File: src/rtl/sync_fifo_flex.sv
// sync_fifo_flex: parametrised single-clock FIFO with fill count,
// programmable almost-full/almost-empty thresholds and sticky
// overflow/underflow flags. All outputs are registered.
//
// Optional build macro SYNC_FIFO_FWFT_EN selects first-word-fall-through
// mode: a one-word output register in front of the RAM always holds the
// head word, so data_out is valid whenever fifo_empty=0. Without the macro
// the FIFO reads with one cycle of latency (data_out updates on a read).
module sync_fifo_flex #(
  parameter int DATA_WIDTH    = 8,
  parameter int DEPTH         = 16,
  parameter int AFULL_THRESH  = DEPTH - 2,
  parameter int AEMPTY_THRESH = 2
) (
  input  logic                     clk,
  input  logic                     rst_n,
  input  logic                     wr_en,
  input  logic [DATA_WIDTH-1:0]    data_in,
  input  logic                     rd_en,
  input  logic                     clr_err,
  output logic [DATA_WIDTH-1:0]    data_out,
  output logic                     fifo_full,
  output logic                     fifo_empty,
  output logic                     almost_full,
  output logic                     almost_empty,
  output logic [$clog2(DEPTH):0]   fill_count,
  output logic                     overflow,
  output logic                     underflow
);

  localparam int ADDR_WIDTH = $clog2(DEPTH);

  localparam logic [ADDR_WIDTH:0]   DEPTH_C  = (ADDR_WIDTH + 1)'(DEPTH);
  localparam logic [ADDR_WIDTH:0]   AFULL_C  = (ADDR_WIDTH + 1)'(AFULL_THRESH);
  localparam logic [ADDR_WIDTH:0]   AEMPTY_C = (ADDR_WIDTH + 1)'(AEMPTY_THRESH);
  localparam logic [ADDR_WIDTH:0]   CNT_ONE  = (ADDR_WIDTH + 1)'(1);
  localparam logic [ADDR_WIDTH-1:0] PTR_ONE  = ADDR_WIDTH'(1);

  // Elaboration-time parameter sanity checks.
  if (DATA_WIDTH < 1) begin : g_bad_width
    $error("sync_fifo_flex: DATA_WIDTH must be >= 1");
  end
  if (DEPTH < 4 || (DEPTH & (DEPTH - 1)) != 0) begin : g_bad_depth
    $error("sync_fifo_flex: DEPTH must be a power of two >= 4");
  end
  if (AFULL_THRESH < 1 || AFULL_THRESH > DEPTH) begin : g_bad_afull
    $error("sync_fifo_flex: AFULL_THRESH must be in 1..DEPTH");
  end
  if (AEMPTY_THRESH < 0 || AEMPTY_THRESH > DEPTH - 1) begin : g_bad_aempty
    $error("sync_fifo_flex: AEMPTY_THRESH must be in 0..DEPTH-1");
  end

  logic [DATA_WIDTH-1:0] r_mem [DEPTH];
  logic [ADDR_WIDTH-1:0] r_wr_ptr;
  logic [ADDR_WIDTH-1:0] r_rd_ptr;
  logic [ADDR_WIDTH:0]   r_count;
  logic [DATA_WIDTH-1:0] r_data_out;
  logic                  r_full;
  logic                  r_empty;
  logic                  r_afull;
  logic                  r_aempty;
  logic                  r_ovf;
  logic                  r_udf;

  logic                  w_rd_ok;
  logic                  w_wr_ok;
  logic [ADDR_WIDTH:0]   w_count_nxt;
  logic                  w_ram_we;
  logic                  w_ram_re;
`ifdef SYNC_FIFO_FWFT_EN
  logic                  w_out_free;
  logic                  w_ram_has;
  logic                  w_bypass;
`endif

  // Accept decisions, next fill count and RAM port enables.
  always_comb begin
    // NOTE: every signal gets a default before any branch so no latch is inferred.
    w_rd_ok     = rd_en && !r_empty;
    w_wr_ok     = wr_en && (!r_full || w_rd_ok);
    w_count_nxt = r_count;
    case ({w_wr_ok, w_rd_ok})
      2'b10:   w_count_nxt = r_count + CNT_ONE;
      2'b01:   w_count_nxt = r_count - CNT_ONE;
      default: w_count_nxt = r_count;
    endcase
`ifdef SYNC_FIFO_FWFT_EN
    // The output register counts as one stored word; the RAM holds the rest.
    // The output slot is refilled from the RAM when it has words, otherwise
    // straight from data_in so a write to an empty FIFO shows up next cycle.
    w_out_free = r_empty || w_rd_ok;
    w_ram_has  = r_count > CNT_ONE;
    w_bypass   = w_out_free && !w_ram_has && w_wr_ok;
    w_ram_re   = w_out_free && w_ram_has;
    w_ram_we   = w_wr_ok && !w_bypass;
`else
    w_ram_re   = w_rd_ok;
    w_ram_we   = w_wr_ok;
`endif
  end

  // Storage array write port.
  always_ff @(posedge clk) begin
    // NOTE: the RAM is deliberately left out of reset; stale words are
    // unreachable once the pointers and count are cleared.
    if (w_ram_we) begin
      r_mem[r_wr_ptr] <= data_in;
    end
  end

  // Pointers, read data, fill count and registered status flags.
  always_ff @(posedge clk) begin
    // NOTE: sequential state uses non-blocking assignments so every register
    // samples the pre-edge values of the others.
    if (!rst_n) begin
      r_wr_ptr   <= '0;
      r_rd_ptr   <= '0;
      r_count    <= '0;
      r_data_out <= '0;
      r_full     <= 1'b0;
      r_empty    <= 1'b1;
      r_afull    <= 1'b0;
      r_aempty   <= 1'b1;
      r_ovf      <= 1'b0;
      r_udf      <= 1'b0;
    end else begin
      if (w_ram_we) begin
        r_wr_ptr <= r_wr_ptr + PTR_ONE;
      end
      if (w_ram_re) begin
        r_data_out <= r_mem[r_rd_ptr];
        r_rd_ptr   <= r_rd_ptr + PTR_ONE;
      end
`ifdef SYNC_FIFO_FWFT_EN
      else if (w_bypass) begin
        r_data_out <= data_in;
      end
`endif
      r_count  <= w_count_nxt;
      r_full   <= (w_count_nxt == DEPTH_C);
      r_empty  <= (w_count_nxt == '0);
      r_afull  <= (w_count_nxt >= AFULL_C);
      r_aempty <= (w_count_nxt <= AEMPTY_C);
      // Sticky errors: a new event in the clearing cycle keeps the flag set.
      r_ovf    <= (r_ovf && !clr_err) || (wr_en && !w_wr_ok);
      r_udf    <= (r_udf && !clr_err) || (rd_en && !w_rd_ok);
    end
  end

  assign data_out     = r_data_out;
  assign fifo_full    = r_full;
  assign fifo_empty   = r_empty;
  assign almost_full  = r_afull;
  assign almost_empty = r_aempty;
  assign fill_count   = r_count;
  assign overflow     = r_ovf;
  assign underflow    = r_udf;

endmodule

File: config.mk
export PLATFORM = ihp-sg13g2
export DESIGN_NAME = sync_fifo_flex
export DESIGN_NICKNAME = d
export VERILOG_FILES = /design/src/rtl/sync_fifo_flex.sv
export SDC_FILE = /design/constraint.sdc
export NUM_CORES = 1
export LEC_CHECK = 0
export ABC_AREA = 1
export BUFFER_PORTS_ARGS = -buffer_cell sg13g2_buf_2
export CAP_MARGIN = 30
export CORE_UTILIZATION = 55
export CTS_CLUSTER_SIZE = 4
export DETAILED_ROUTE_END_ITERATION = 10
export GPL_TIMING_DRIVEN = 0
export PLACE_DENSITY = 0.75
export SETUP_SLACK_MARGIN = 0.05
export SYNTH_ARGS = -nofsm -noshare
export SYNTH_HDL_FRONTEND = slang
export SYNTH_SLANG_ARGS = --single-unit
File: constraint.sdc
create_clock -name clk -period 1.3 [get_ports clk]
set_input_delay 0.065 -clock clk [delete_from_list [all_inputs] [get_ports clk]]
set_output_delay 0.065 -clock clk [all_outputs]
set_load 0.1 [all_outputs]
==> Word level (Yosys, flattened, before mapping) <==
Memory sizes are Yosys's and may differ from the RTL's. A register that Yosys moved wholly into a read port is not among the register bits.
Index checks and enable logic that the tools add are counted.
Widths: inputs -> output; s select.
{ "totals": {"inputBits": 13, "register_bits": 19, "wordCells": 38, "output_inout_bits": 19, "n_memories": 1, "mem_bits_rw": 128} }
{ "mem_list": {"columns": ["memory", "depth", "word_bits", "read_ports", "rd_ports_with_merged_regs", "wr", "line", "text"], "rows": [
  ["r_mem", 16, 8, 1, 1, 1, "53", "logic [DATA_WIDTH-1:0] r_mem [DEPTH];"]
]} }
{ "op_classes": {"reduce_logical": 16, "muxes": 3, "eq_ne": 3, "add_sub_neg": 4, "order_cmp": 2} }
{ "ops": {"columns": ["cell", "n"], "rows": [
  ["$pmux 5 s2", 1],
  ["$add 4x1->4 const B", 2],
  ["$logic_and 1x1->1", 6],
  ["$logic_not 1->1", 6],
  ["$add 5x1->5 const B", 1],
  ["$eq 5x5->1 const B", 1],
  ["$ge 5x4->1 const B", 1],
  ["$le 5x2->1 const B", 1],
  ["$logic_not 5->1", 1],
  ["$sub 5x1->5 const B", 1],
  ["$logic_or 1x1->1", 3],
  ["$eq 2x1->1 const B", 1],
  ["$eq 2x2->1 const B", 1],
  ["$mux 1", 2]
]} }

==> Depth between registers and ports, before layout <==
Gate-level depths: netlist of the first run.
{ "depth": {"ltp_word": 7, "depth_mapped": 13, "mapped_depth_nobuf": 13} }

==> Worst setup path after synthesis of the first run <==
No wires, ideal clock.
{ "synth_path": {"kind": "reg-to-reg", "start": "register r_empty (netlist: fifo_empty)", "end": "memory r_mem[13][5]", "path_slack_ns": -0.160, "stages_incl_launch_ff": 12, "path_buffers": 3, "synth_period_minus_slack_ns": 1.460, "setup_time_ns": 0.128, "arrival_ns": 1.332, "required_ns": 1.172, "path_cell_list": "dfrbpq_1 -> inv_4 -> nand2_2 -> inv_4 -> o21ai_1 -> inv_4 -> buf_8 -> nand3_1 -> buf_4 -> buf_8 -> nand2_2 -> o21ai_1"} }
{ "synth_via": {"elab_chain_cells": 6} }
{ "synth_lines": {"columns": ["item", "line", "text"], "rows": [
  ["from (decl)", "59", "logic r_empty;"],
  ["from (signal assigned)", "141", "r_empty <= (w_count_nxt == '0);"],
  ["$logic_not 1->1", "79", "w_rd_ok = rd_en && !r_empty;"],
  ["$logic_and 1x1->1", "79", null],
  ["$logic_or 1x1->1", "80", "w_wr_ok = wr_en && (!r_full || w_rd_ok);"],
  ["$logic_and 1x1->1", "80", null],
  ["$mux 1", "106", "if (w_ram_we) begin"],
  ["$mux 1 (not written as such)", "107", "r_mem[r_wr_ptr] <= data_in;"],
  ["to (decl)", "53", null]
]} }
Every way passes these cells.

==> Worst setup path after layout of the first run <==
{ "layout_path": {"start": "register r_empty (netlist: fifo_empty)", "end": "memory r_mem[12][0]"} }
The elaborated chain is that of the path after synthesis.

==> results of run 1 <==
==> logic make-up (layout without fill, tap and decap cells) <==
logic type	after synthesis	count (layout)	share of synthesized area, %
other	1	155	0.0525
and+or+nand+nor	389	389	23.2
AOI/OAI and AO/OA	200	200	13.5
buffers and inverters	101	311	8.20
DFF	155	155	54.9
xor gates and xnor gates	2	2	0.210
==> final cells by class <==
cell class,instances,share of cell area [%]
clock inverters,5,0.142
flip-flops and latches,155,39.6
multi-input cells,591,27.4
plain buffers,65,6.04
repair buffers,156,11.8
tie cells,155,5.85
clock buffers,50,7.86
inverters,35,1.26
==> layout by cell type, fill, tap and decap left out <==
cell type      instances
a221oi_1               3
a21oi_1               28
inv_4                  3
inv_16                 1
buf_2                 56
and2_2                 1
a22oi_1               13
nand2_2               36
inv_2                  4
inv_1                 32
nor2_1                27
buf_4                 22
nor2_2                11
a21o_1                 1
dlygate4sd3_1          5
nand2b_1              57
nand2_1              149
o21ai_1              142
a21oi_2               13
dfrbpq_2               6
dfrbpq_1             149
xnor2_1                2
buf_8                 75
nor3_1                 4
nor3_2                 3
nor2b_1                5
and2_1                 2
nand3_1               94
buf_16                38
buf_1                 75
tiehi                155
==> worst paths after layout <==
check | to | from
min | r_mem[10][2] | data_in[2]
min reg2reg | r_mem[2][6] | r_mem[2][6]
max reg2reg | r_mem[12][0] | fifo_empty
max | r_mem[12][0] | fifo_empty
==> registers in the layout, summed over array words and instances, names as in the netlist <==
signal / cells
overflow: 1
almost_full: 1
r_wr_ptr: 4
almost_empty: 1
fifo_empty: 1
fifo_full: 1
data_out: 8
fill_count: 5
r_rd_ptr: 4
underflow: 1
r_mem: 128
==> power groups by stage <==
stage,clock network [mW],registers [mW],logic [mW]
3_3_place_gp,0,7.37,1.70
3_5_place_dp,0,7.39,1.77
5_1_grt,5.57,7.38,2.60
6_report,5.33,7.35,2.44
2_1_floorplan,0,7.67,0.940
4_1_cts,5.32,7.34,2.16
==> routing by layer <==
layer,vias up,global-route usage [%]
Metal1,3530,-
Metal2,3297,30.1
Metal3,424,19.3
Metal4,4,0.332
Metal5,-,0
==> synth_stat cells <==
library cell  instances  area share, %
buf_1                26            1.4
dfrbpq_1            155             55
nor2b_1               5           0.33
nand2_2              18            1.4
nand2b_1             57            3.7
a221oi_1              3           0.31
nor2_1               35            1.8
nor3_1                6           0.39
nor2_2                3           0.24
a21o_1                1          0.092
a21oi_2               1           0.10
buf_4                 9           0.94
buf_2                13           0.85
buf_16                3           0.98
inv_1                32            1.3
o21ai_1             142            9.3
nor3_2                1           0.12
tiehi                 1          0.052
and2_1                3           0.20
a22oi_1              13            1.0
nand2_1             167            8.8
buf_8                15            2.6
xnor2_1               2           0.21
nand3_1              94            6.2
inv_4                 3           0.24
a21oi_1              40            2.6
==> critical path, stage by stage (launching register included) <==
cell      delay (ns)
dfrbpq_2        0.19
inv_4           0.03
nand2_2         0.08
inv_4           0.04
o21ai_1         0.05
buf_2           0.10
inv_4           0.03
buf_8           0.07
buf_16          0.06
nand3_1         0.18
buf_8           0.14
buf_16          0.08
buf_16          0.07
o21ai_1         0.09
==> through the flow <==
| stage | hold WS [ns] | util, % |
|---|---|---|
| 2_1_floorplan | 0.178 | - |
| 3_3_place_gp | 0.274 | 62.3 |
| 3_5_place_dp | 0.251 | 63.7 |
| 4_1_cts | 0.0107 | 75.2 |
| 5_1_grt | 0.000123 | 78.5 |
| 6_report | 0.0208 | 78.5 |
==> what timing repair did <==
item,4_1_cts,5_1_grt
setup buffers,32,44
setup endpoints to repair,124,131
hold endpoints to repair,4,0
pin swaps,30,36
cloned,0,0
hold buffers,5,0
resized for setup,141,78
==> impl_metrics.py, run 1 <==
metrics = {
    "status": {
        "status": "finished with violations",
        "violations": "fanout limit, setup timing",
    },
    "power_and_ir_drop": {
        "clockPowerShare_pct": 35.3,
        "seq_power_share_pct": 48.6,
        "power.internal_mw": 11.8,
        "p_sw_share_pct": 22.0,
        "powerDensity_nw_per_um2": 786,
        "p_sw_mw": 3.33,
        "power.leakage_nw": 495,
        "p_comb_share_pct": 16.1,
        "power_mw": 15.1,
        "ir_drop_mv": 14.7,
    },
    "placed_design": {
        "place_ws_ns": -0.422,
        "dp_cells": 1080,
        "finalWeightedCongestion": 0.510,
        "port_buffers": 30,
        "dpl-instance-area_sq_um": 15600,
        "dp_hpwl_um": 23600,
    },
    "finish": {
        "n_fill_cell": 980,
        "drive_gt1_share_pct": 22.2,
        "area_growth_pct": 38.9,
        "finalNonFillerCells": 1212,
        "final_nets": 1221,
        "regArea_sq_um": 7600,
        "multi_input_area_sq_um": 5280,
        "diodes": 0,
        "final_area_sq_um": 19200,
    },
    "sta": {
        "relSlewSlack_pct": 88.0,
        "setup_viol": 52,
        "fmax_mhz": 728,
        "tightestPinTransition_ns": 0.301,
        "skew_ns": 0.0179,
        "rsz0062_at_grt": "yes",
        "post-route-worst-setup-slack_ns": -0.0743,
        "min_period_ns": 1.37,
        "hold_viol": 0,
        "maxSlewViolCount": 0,
        "min_period_over_period_pct": 106,
        "drv_fanout": 1,
        "finalSetupTns_ns": -1.54,
    },
    "grt": {
        "grt_max_degree": 17,
        "grt_pass1_wl_um": 50200,
        "antenna_found_initial": 0,
        "overflow": 0,
        "grt_pass1_vias": 7008,
        "grt_usage_pct": 12.2,
    },
    "cts": {
        "clk_latency_ns": 0.38,
        "numCtsBuffers": 49,
        "clk_path_buf_depth": 3,
        "cts_tree": "built",
        "cts_sinks": 155,
        "cts_max_level": 5,
        "root_buffer": "buf_8",
        "clk_transition_reported_paths_ns": 0.03,
    },
    "synth": {
        "syn_avg_cell_area_sq_um": 16.3,
        "synth_area_sq_um": 13800,
        "ys_seq_area_share_pct": 54.9,
        "ys_ff_latch": 155,
        "yosys_warnings": 1,
        "yosysUniqueCellTypes": 26,
        "syn_inst": 848,
    },
    "floorplanning": {
        "core_area_sq_um": 24500,
        "nWellTaps": 0,
        "dieHeight_um": 194,
        "die_w_um": 194,
        "dieArea_sq_um": 37500,
        "rows": 41,
        "start_util_pct": 56.5,
        "pin_count": 32,
    },
    "drt": {
        "wl_per_cell_um": 29.1,
        "wl_um": 35300,
        "drc_errors": 0,
        "vias_per_cell": 5.99,
        "dr.pass1.iters": 5,
        "antenna_left": 0,
        "routed.top_layer": "Metal5",
        "wl_metal2_um": 17200,
        "drt-initial-drc-count": 637,
        "wl_metal4_um": 2930,
        "vias": 7255,
        "wl_metal3_um": 15100,
    },
    "hold_path": {
        "hold_path.class": "input port to register",
        "whs_path_depth": 3,
    },
    "setup_path": {
        "end_kind": "register",
        "cp_max_fo": 8,
        "r2r_slack_ns": -0.07,
        "start_kind": "register",
        "cp_data_required_time_ns": 1.53,
        "cp.arrival_ns": 1.60,
        "path_class": "register to register",
        "r2r_cells": 13,
    },
    "run": {
        "cap_violations": 0,
    },
}
No activity file was read; power rests on OpenSTA's default activity.
==> inputs of run 2 (changes only) <==
--- a/config.mk
+++ b/config.mk
@@ -5,15 +5,15 @@
 export SDC_FILE = /design/constraint.sdc
 export NUM_CORES = 1
 export LEC_CHECK = 0
-export ABC_AREA = 1
 export BUFFER_PORTS_ARGS = -buffer_cell sg13g2_buf_2
 export CAP_MARGIN = 30
 export CORE_UTILIZATION = 55
 export CTS_CLUSTER_SIZE = 4
 export DETAILED_ROUTE_END_ITERATION = 10
 export GPL_TIMING_DRIVEN = 0
-export PLACE_DENSITY = 0.75
+export PLACE_DENSITY = 0.84
 export SETUP_SLACK_MARGIN = 0.05
+export SKIP_CTS_REPAIR_TIMING = 1
 export SYNTH_ARGS = -nofsm -noshare
 export SYNTH_HDL_FRONTEND = slang
 export SYNTH_SLANG_ARGS = --single-unit
==> run 2 against run 1 <==
Clock skew decreased by 0.0098 ns. The flow finishes with violations (fanout limit). Clock power is essentially flat. Highest routed layer unchanged. Design area shrank 9.3%. Final cell count decreased by 32%. Synthesized cell count down 35%. Die area shrank 1.6%. Synthesized area decreased by 1.9%. Sequential power barely moved. Non-clock buffer count shrank 96. Flip-flop and latch count unchanged.
==> impl_metrics.py, run 2 <==
metrics = {
    "drt": {
        "antenna_left": 0,
        "dr.pass1.iters": 4,
        "vias_per_cell": 6.23,
        "vias": 5144,
        "wl_per_cell_um": 32.8,
        "drt-initial-drc-count": 385,
        "wl_um": 27100,
        "drc_errors": 0,
    },
    "synth": {
        "yosys_warnings": 1,
        "ys.flop_type": "dfrbpq_1",
        "synthTopCellsByCount": "dfrbpq_1, mux2_1, nor2_1",
        "yosysUniqueCellTypes": 33,
        "synth.largest_area_cell": "dfrbpq_1",
        "synth_top_area_share_pct": 56.0,
        "ys_ff_latch": 155,
        "synth_area_leaders": "dfrbpq_1, mux2_1, mux4_1",
        "synth_area_sq_um": 13600,
        "syn_inst": 549,
        "yosysMostFrequentCell": "dfrbpq_1",
        "ys_seq_area_share_pct": 56.0,
        "syn_avg_cell_area_sq_um": 24.7,
    },
    "cts": {
        "cts_tree": "built",
        "cts_max_level": 5,
        "clk_latency_ns": 0.37,
        "clk_path_buf_depth": 3,
        "cts_sinks": 155,
        "clk_transition_reported_paths_ns": 0.03,
        "numCtsBuffers": 49,
        "root_buffer": "buf_8",
    },
    "setup_path": {
        "start_kind": "register",
        "cp.depth": 8,
        "critPathCapture": "r_mem[14][1]",
        "cp_num_buf_inv": 4,
        "crit_family": "buffers and inverters",
        "end_kind": "register",
        "critPathMaxStageDelay_ns": 0.19,
        "crit_chain": "nand2b_2, buf_8, a21oi_2, buf_8, buf_16, nand4_1, buf_4, mux2_1",
        "crit_start": "fifo_empty",
        "cp_data_required_time_ns": 1.54,
        "crit_slowest_cell": "dfrbpq_2",
        "path_class": "register to register",
        "r2r_start": "fifo_empty",
        "cp.arrival_ns": 1.54,
        "cp_max_fo": 8,
        "r2r_slack_ns": 0.006,
        "r2r-end": "r_mem[14][1]",
        "r2r_cells": 8,
        "crit_top_cell": "buf_8",
    },
    "placed_design": {
        "finalWeightedCongestion": 0.450,
        "port_buffers": 21,
        "dp_hpwl_um": 18000,
        "dp_cells": 751,
        "dpl-instance-area_sq_um": 15100,
    },
    "sta": {
        "min_period_over_period_pct": 99.5,
        "setup_viol": 0,
        "min_period_ns": 1.29,
        "relSlewSlack_pct": 89.9,
        "drv_fanout": 1,
        "maxSlewViolCount": 0,
        "hold_viol": 0,
        "rsz0062_at_grt": "yes",
        "tightestPinTransition_ns": 0.252,
        "skew_ns": 0.00807,
        "fmax_mhz": 773,
    },
    "floorplanning": {
        "nWellTaps": 0,
        "pin_count": 32,
        "dieArea_sq_um": 36900,
        "start_util_pct": 56.0,
        "dieHeight_um": 192,
        "die_w_um": 192,
        "core_area_sq_um": 24300,
        "rows": 41,
    },
    "power_and_ir_drop": {
        "power.leakage_nw": 593,
        "ir_drop_mv": 15.7,
        "powerDensity_nw_per_um2": 826,
    },
    "grt": {
        "grt_pass1_vias": 5210,
        "antenna_found_initial": 0,
        "use_metal3_pct": 14.6,
        "grt_usage_pct": 9.23,
        "grt.busiest_layer": "Metal2",
        "overflow": 0,
        "grt_pass1_wl_um": 37800,
        "gr-usage-metal2_pct": 23.2,
        "grt_max_degree": 17,
        "gr-usage-metal4_pct": 0.0242,
    },
    "finish": {
        "drive_gt1_share_pct": 20.1,
        "largest_register_ffs": 128,
        "final_nets": 834,
        "area_growth_pct": 28.4,
        "finalNonFillerCells": 826,
        "regArea_sq_um": 7600,
        "final_cell_mix": "tiehi, dfrbpq_1, mux2_1",
        "final_area_sq_um": 17400,
        "multi_input_area_sq_um": 5180,
        "diodes": 0,
        "largest-register": "r_mem",
        "final_common_cell": "tiehi",
        "n_fill_cell": 910,
    },
    "status": {
        "status": "finished with violations",
        "violations": "fanout limit",
    },
    "hold_path": {
        "hold_path.class": "input port to register",
    },
    "run": {
        "cap_violations": 0,
    },
}
[run 2: cell types whose count changed in the layout (fill, tap and decap cells not counted), moves of 48 or more]
cell	delta
mux2_1	+139
nand3_1	-80
nand2b_1	-48
o21ai_1	-125
buf_1	-51
nand2_1	-138
[run 2: worst min-delay path: cells and delay by family]
family | cells | cell delay (ns)
simple gates | 5 | 0.37
buf+inv | 1 | 0.07
[run 2: worst min path at each step]
stage | startpoint | end | slack (ns) | cells after the start
global placement | wr_en | overflow | 0.27 | 3
floorplan | rd_en | underflow | 0.20 | 2
CTS | wr_en | overflow | -0.14 | 3
detailed placement | wr_en | overflow | 0.25 | 3
finish | rd_en | fifo_full | 0.18 | 6
global route | rd_en | fifo_full | 0.19 | 6
[run 2: through the flow]
step / setup TNS [ns] / hold slack [ns] / utilization (%) / power (mW) / worst slack (ns)
CTS: -13.76 / -0.135 / 68.6 / 14.2 / -0.430
global placement: 0 / 0.274 / 61.4 / 8.83 / 0.0140
floorplan: 0 / 0.203 / - / 8.58 / 0.0112
global route: -0.811 / 0.189 / 71.9 / 14.8 / -0.0556
detailed placement: -10.92 / 0.253 / 62.2 / 8.93 / -0.415
finish: 0 / 0.179 / 71.9 / 14.4 / 0.00633
[run 2: final cells by class]
| class | instances | area share (%) |
|---|---|---|
| Sequential cell | 155 | 43.6 |
| Multi-Input combinational cell | 324 | 29.7 |
| Clock buffer | 51 | 8.71 |
| Tie cell | 155 | 6.45 |
| Buffer | 57 | 5.57 |
| Timing Repair Buffer | 68 | 5.41 |
| Inverter | 11 | 0.354 |
| Clock inverter | 5 | 0.156 |
[run 2: per-layer routing]
metal	wire, um	vias up	share of wire (%)
Metal3	11300	171	42
Metal4	1220	4	4.5
Metal1	-	2511	-
Metal5	23	-	0.085
Metal2	14500	2458	54
[run 2: kinds of logic (layout without fill, tap and decap cells)]
family	after synthesis	count (layout)	share of synthesized area (%)
other	1	155	0.0535
AND/OR/NAND/NOR	105	105	6.67
XOR/XNOR	11	11	1.18
AO/OA/AOI/OAI	40	40	2.94
multiplexers	168	168	26.7
buffers and inverters	69	192	6.47
flip-flops	155	155	56.0
[run 2: power breakdown]
group	switching [mW]	internal (mW)
combinational	0.869	0.825
sequential	0.191	7.17
clock	1.66	3.67
==> inputs of run 3 (changes only) <==
--- a/config.mk
+++ b/config.mk
@@ -7,6 +7,7 @@
 export LEC_CHECK = 0
 export BUFFER_PORTS_ARGS = -buffer_cell sg13g2_buf_2
 export CAP_MARGIN = 30
+export CORE_MARGIN = 24
 export CORE_UTILIZATION = 55
 export CTS_CLUSTER_SIZE = 4
 export DETAILED_ROUTE_END_ITERATION = 10
==> run 3 against run 2 <==
The run ends with fanout limit, setup timing unresolved. Hold slack gained 0.015 ns. Design area is 0.22% lower. Largest power group unchanged. Die area grew 14%. First-iteration DRC count increased by 7.3%. Total power fell by 0.39%. Critical path type unchanged. Highest routed layer unchanged. Clock skew down 0.0042 ns.
==> impl_metrics.py, run 3 (synthesis gave the netlist of run 2 again) <==
metrics = {
    "floorplanning": {
        "die_w_um": 205,
        "start_util_pct": 57.2,
        "core_area_sq_um": 23700,
        "rows": 40,
        "dieArea_sq_um": 42100,
        "pin_count": 32,
        "nWellTaps": 0,
        "dieHeight_um": 205,
    },
    "power_and_ir_drop": {
        "powerDensity_nw_per_um2": 825,
        "power.leakage_nw": 558,
        "ir_drop_mv": 10.7,
    },
    "setup_path": {
        "cp_max_fo": 8,
        "crit_chain": "nor2b_1, buf_2, buf_2, nand2_2, nor2_2, buf_8, nand3_1, nand3_1",
        "critPathMaxStageDelay_ns": 0.19,
        "start_kind": "register",
        "r2r_cells": 8,
        "cp.arrival_ns": 1.56,
        "cp.depth": 8,
        "cp_data_required_time_ns": 1.55,
        "end_kind": "register",
        "crit_slowest_cell": "dfrbpq_2",
        "path_class": "register to register",
        "crit_family": "simple AND/OR/NAND/NOR gates",
        "cp_num_buf_inv": 3,
    },
    "finish": {
        "largest_register_ffs": 128,
        "finalNonFillerCells": 832,
        "final_common_cell": "tiehi",
        "drive_gt1_share_pct": 20.1,
        "final_area_sq_um": 17400,
        "final_nets": 841,
        "diodes": 0,
        "final_cell_mix": "tiehi, dfrbpq_1, mux2_1",
        "largest-register": "r_mem",
        "final_util_pct": 73.3,
        "area_growth_pct": 28.1,
        "n_fill_cell": 880,
    },
    "drt": {
        "vias": 5030,
        "dr.pass1.iters": 5,
        "drt-initial-drc-count": 413,
        "drc_errors": 0,
        "wl_per_cell_um": 31.3,
        "wl_um": 26100,
        "vias_per_cell": 6.05,
        "antenna_left": 0,
    },
    "cts": {
        "root_buffer": "buf_8",
        "numCtsBuffers": 49,
        "clk_latency_ns": 0.37,
        "cts_tree": "built",
        "clk_path_buf_depth": 3,
        "cts_sinks": 155,
        "cts_max_level": 5,
        "clk_transition_reported_paths_ns": 0.03,
    },
    "sta": {
        "skew_ns": 0.00386,
        "drv_fanout": 1,
        "fmax_mhz": 760,
        "rsz0062_at_grt": "yes",
        "tightestPinTransition_ns": 0.273,
        "hold_ws_ns": 0.194,
        "relSlewSlack_pct": 89.1,
        "maxSlewViolCount": 0,
        "post-route-worst-setup-slack_ns": -0.0163,
        "min_period_ns": 1.32,
        "hold_viol": 0,
        "min_period_over_period_pct": 101,
        "setup_viol": 13,
    },
    "placed_design": {
        "place_ws_ns": -0.389,
        "port_buffers": 21,
        "dp_hpwl_um": 18500,
        "dpl-instance-area_sq_um": 15100,
        "dp_cells": 751,
        "finalWeightedCongestion": 0.487,
    },
    "grt": {
        "overflow": 0,
        "antenna_found_initial": 0,
        "grt_max_degree": 17,
        "grt_pass1_vias": 5177,
        "grt_pass1_wl_um": 38100,
        "grt_usage_pct": 8.09,
    },
    "status": {
        "violations": "fanout limit, setup timing",
        "status": "finished with violations",
    },
    "hold_path": {
        "whs_path_depth": 7,
        "hold_path.class": "input port to register",
    },
    "run": {
        "cap_violations": 0,
    },
}
-- run 3: changes by cell type in the layout (fill, tap and decap cells not counted), moves of 3 or more --
| cell | before | now |
|---|---|---|
| buf_8 | 68 | 65 |
| nand2b_2 | 4 | 1 |
| nand2b_1 | 9 | 12 |
| buf_1 | 24 | 30 |
-- run 3: area by class of cell --
type                    count  area [sq um]  share of cell area, %
plain buffers              57           949                   5.46
clock buffers              50          1510                   8.69
clock inverters             5          27.2                  0.157
inverters                  11          65.3                  0.376
multi-input cells         324          5160                   29.7
flip-flops and latches    155          7600                   43.7
tie cells                 155          1120                   6.47
repair buffers             75           947                   5.45
-- run 3: tightest hold or removal path: cells and delay by family --
kind,cells,cell delay [ns]
buffers and inverters,3,0.23
and+or+nand+nor,3,0.13
xor gates and xnor gates,1,0.09
-- run 3: worst paths after layout --
path | start | to | slack, ns
max | fifo_empty | data_out[2] | -0.02
min | rd_en | r_rd_ptr[1] | 0.19
max reg2reg | fifo_empty | data_out[2] | -0.02
min reg2reg | r_mem[0][4] | r_mem[0][4] | 0.32
-- run 3: stage by stage --
step | TNS, ns | power [mW]
global route | -5.48 | 14.7
detailed placement | -9.84 | 8.94
global placement | -0.0141 | 8.83
CTS | -12.89 | 14.2
finish | -0.0450 | 14.3
floorplan | 0 | 8.58
-- run 3: power by group --
| group | internal, mW | switching (mW) |
|---|---|---|
| sequential | 7.18 | 0.192 |
| clock | 3.67 | 1.62 |
| combinational | 0.819 | 0.867 |
| total | 11.7 | 2.68 |
-- run 3: layer usage --
metal / vias to the layer above / share of wire, % / wire length [um] / GRT usage (%)
Metal4: 10 / 4.1 / 1080 / 0.199
Metal2: 2318 / 55 / 14200 / 20.6
Metal3: 178 / 41 / 10700 / 12.5
Metal5: - / 0.16 / 41 / 0
Metal1: 2524 / - / - / -
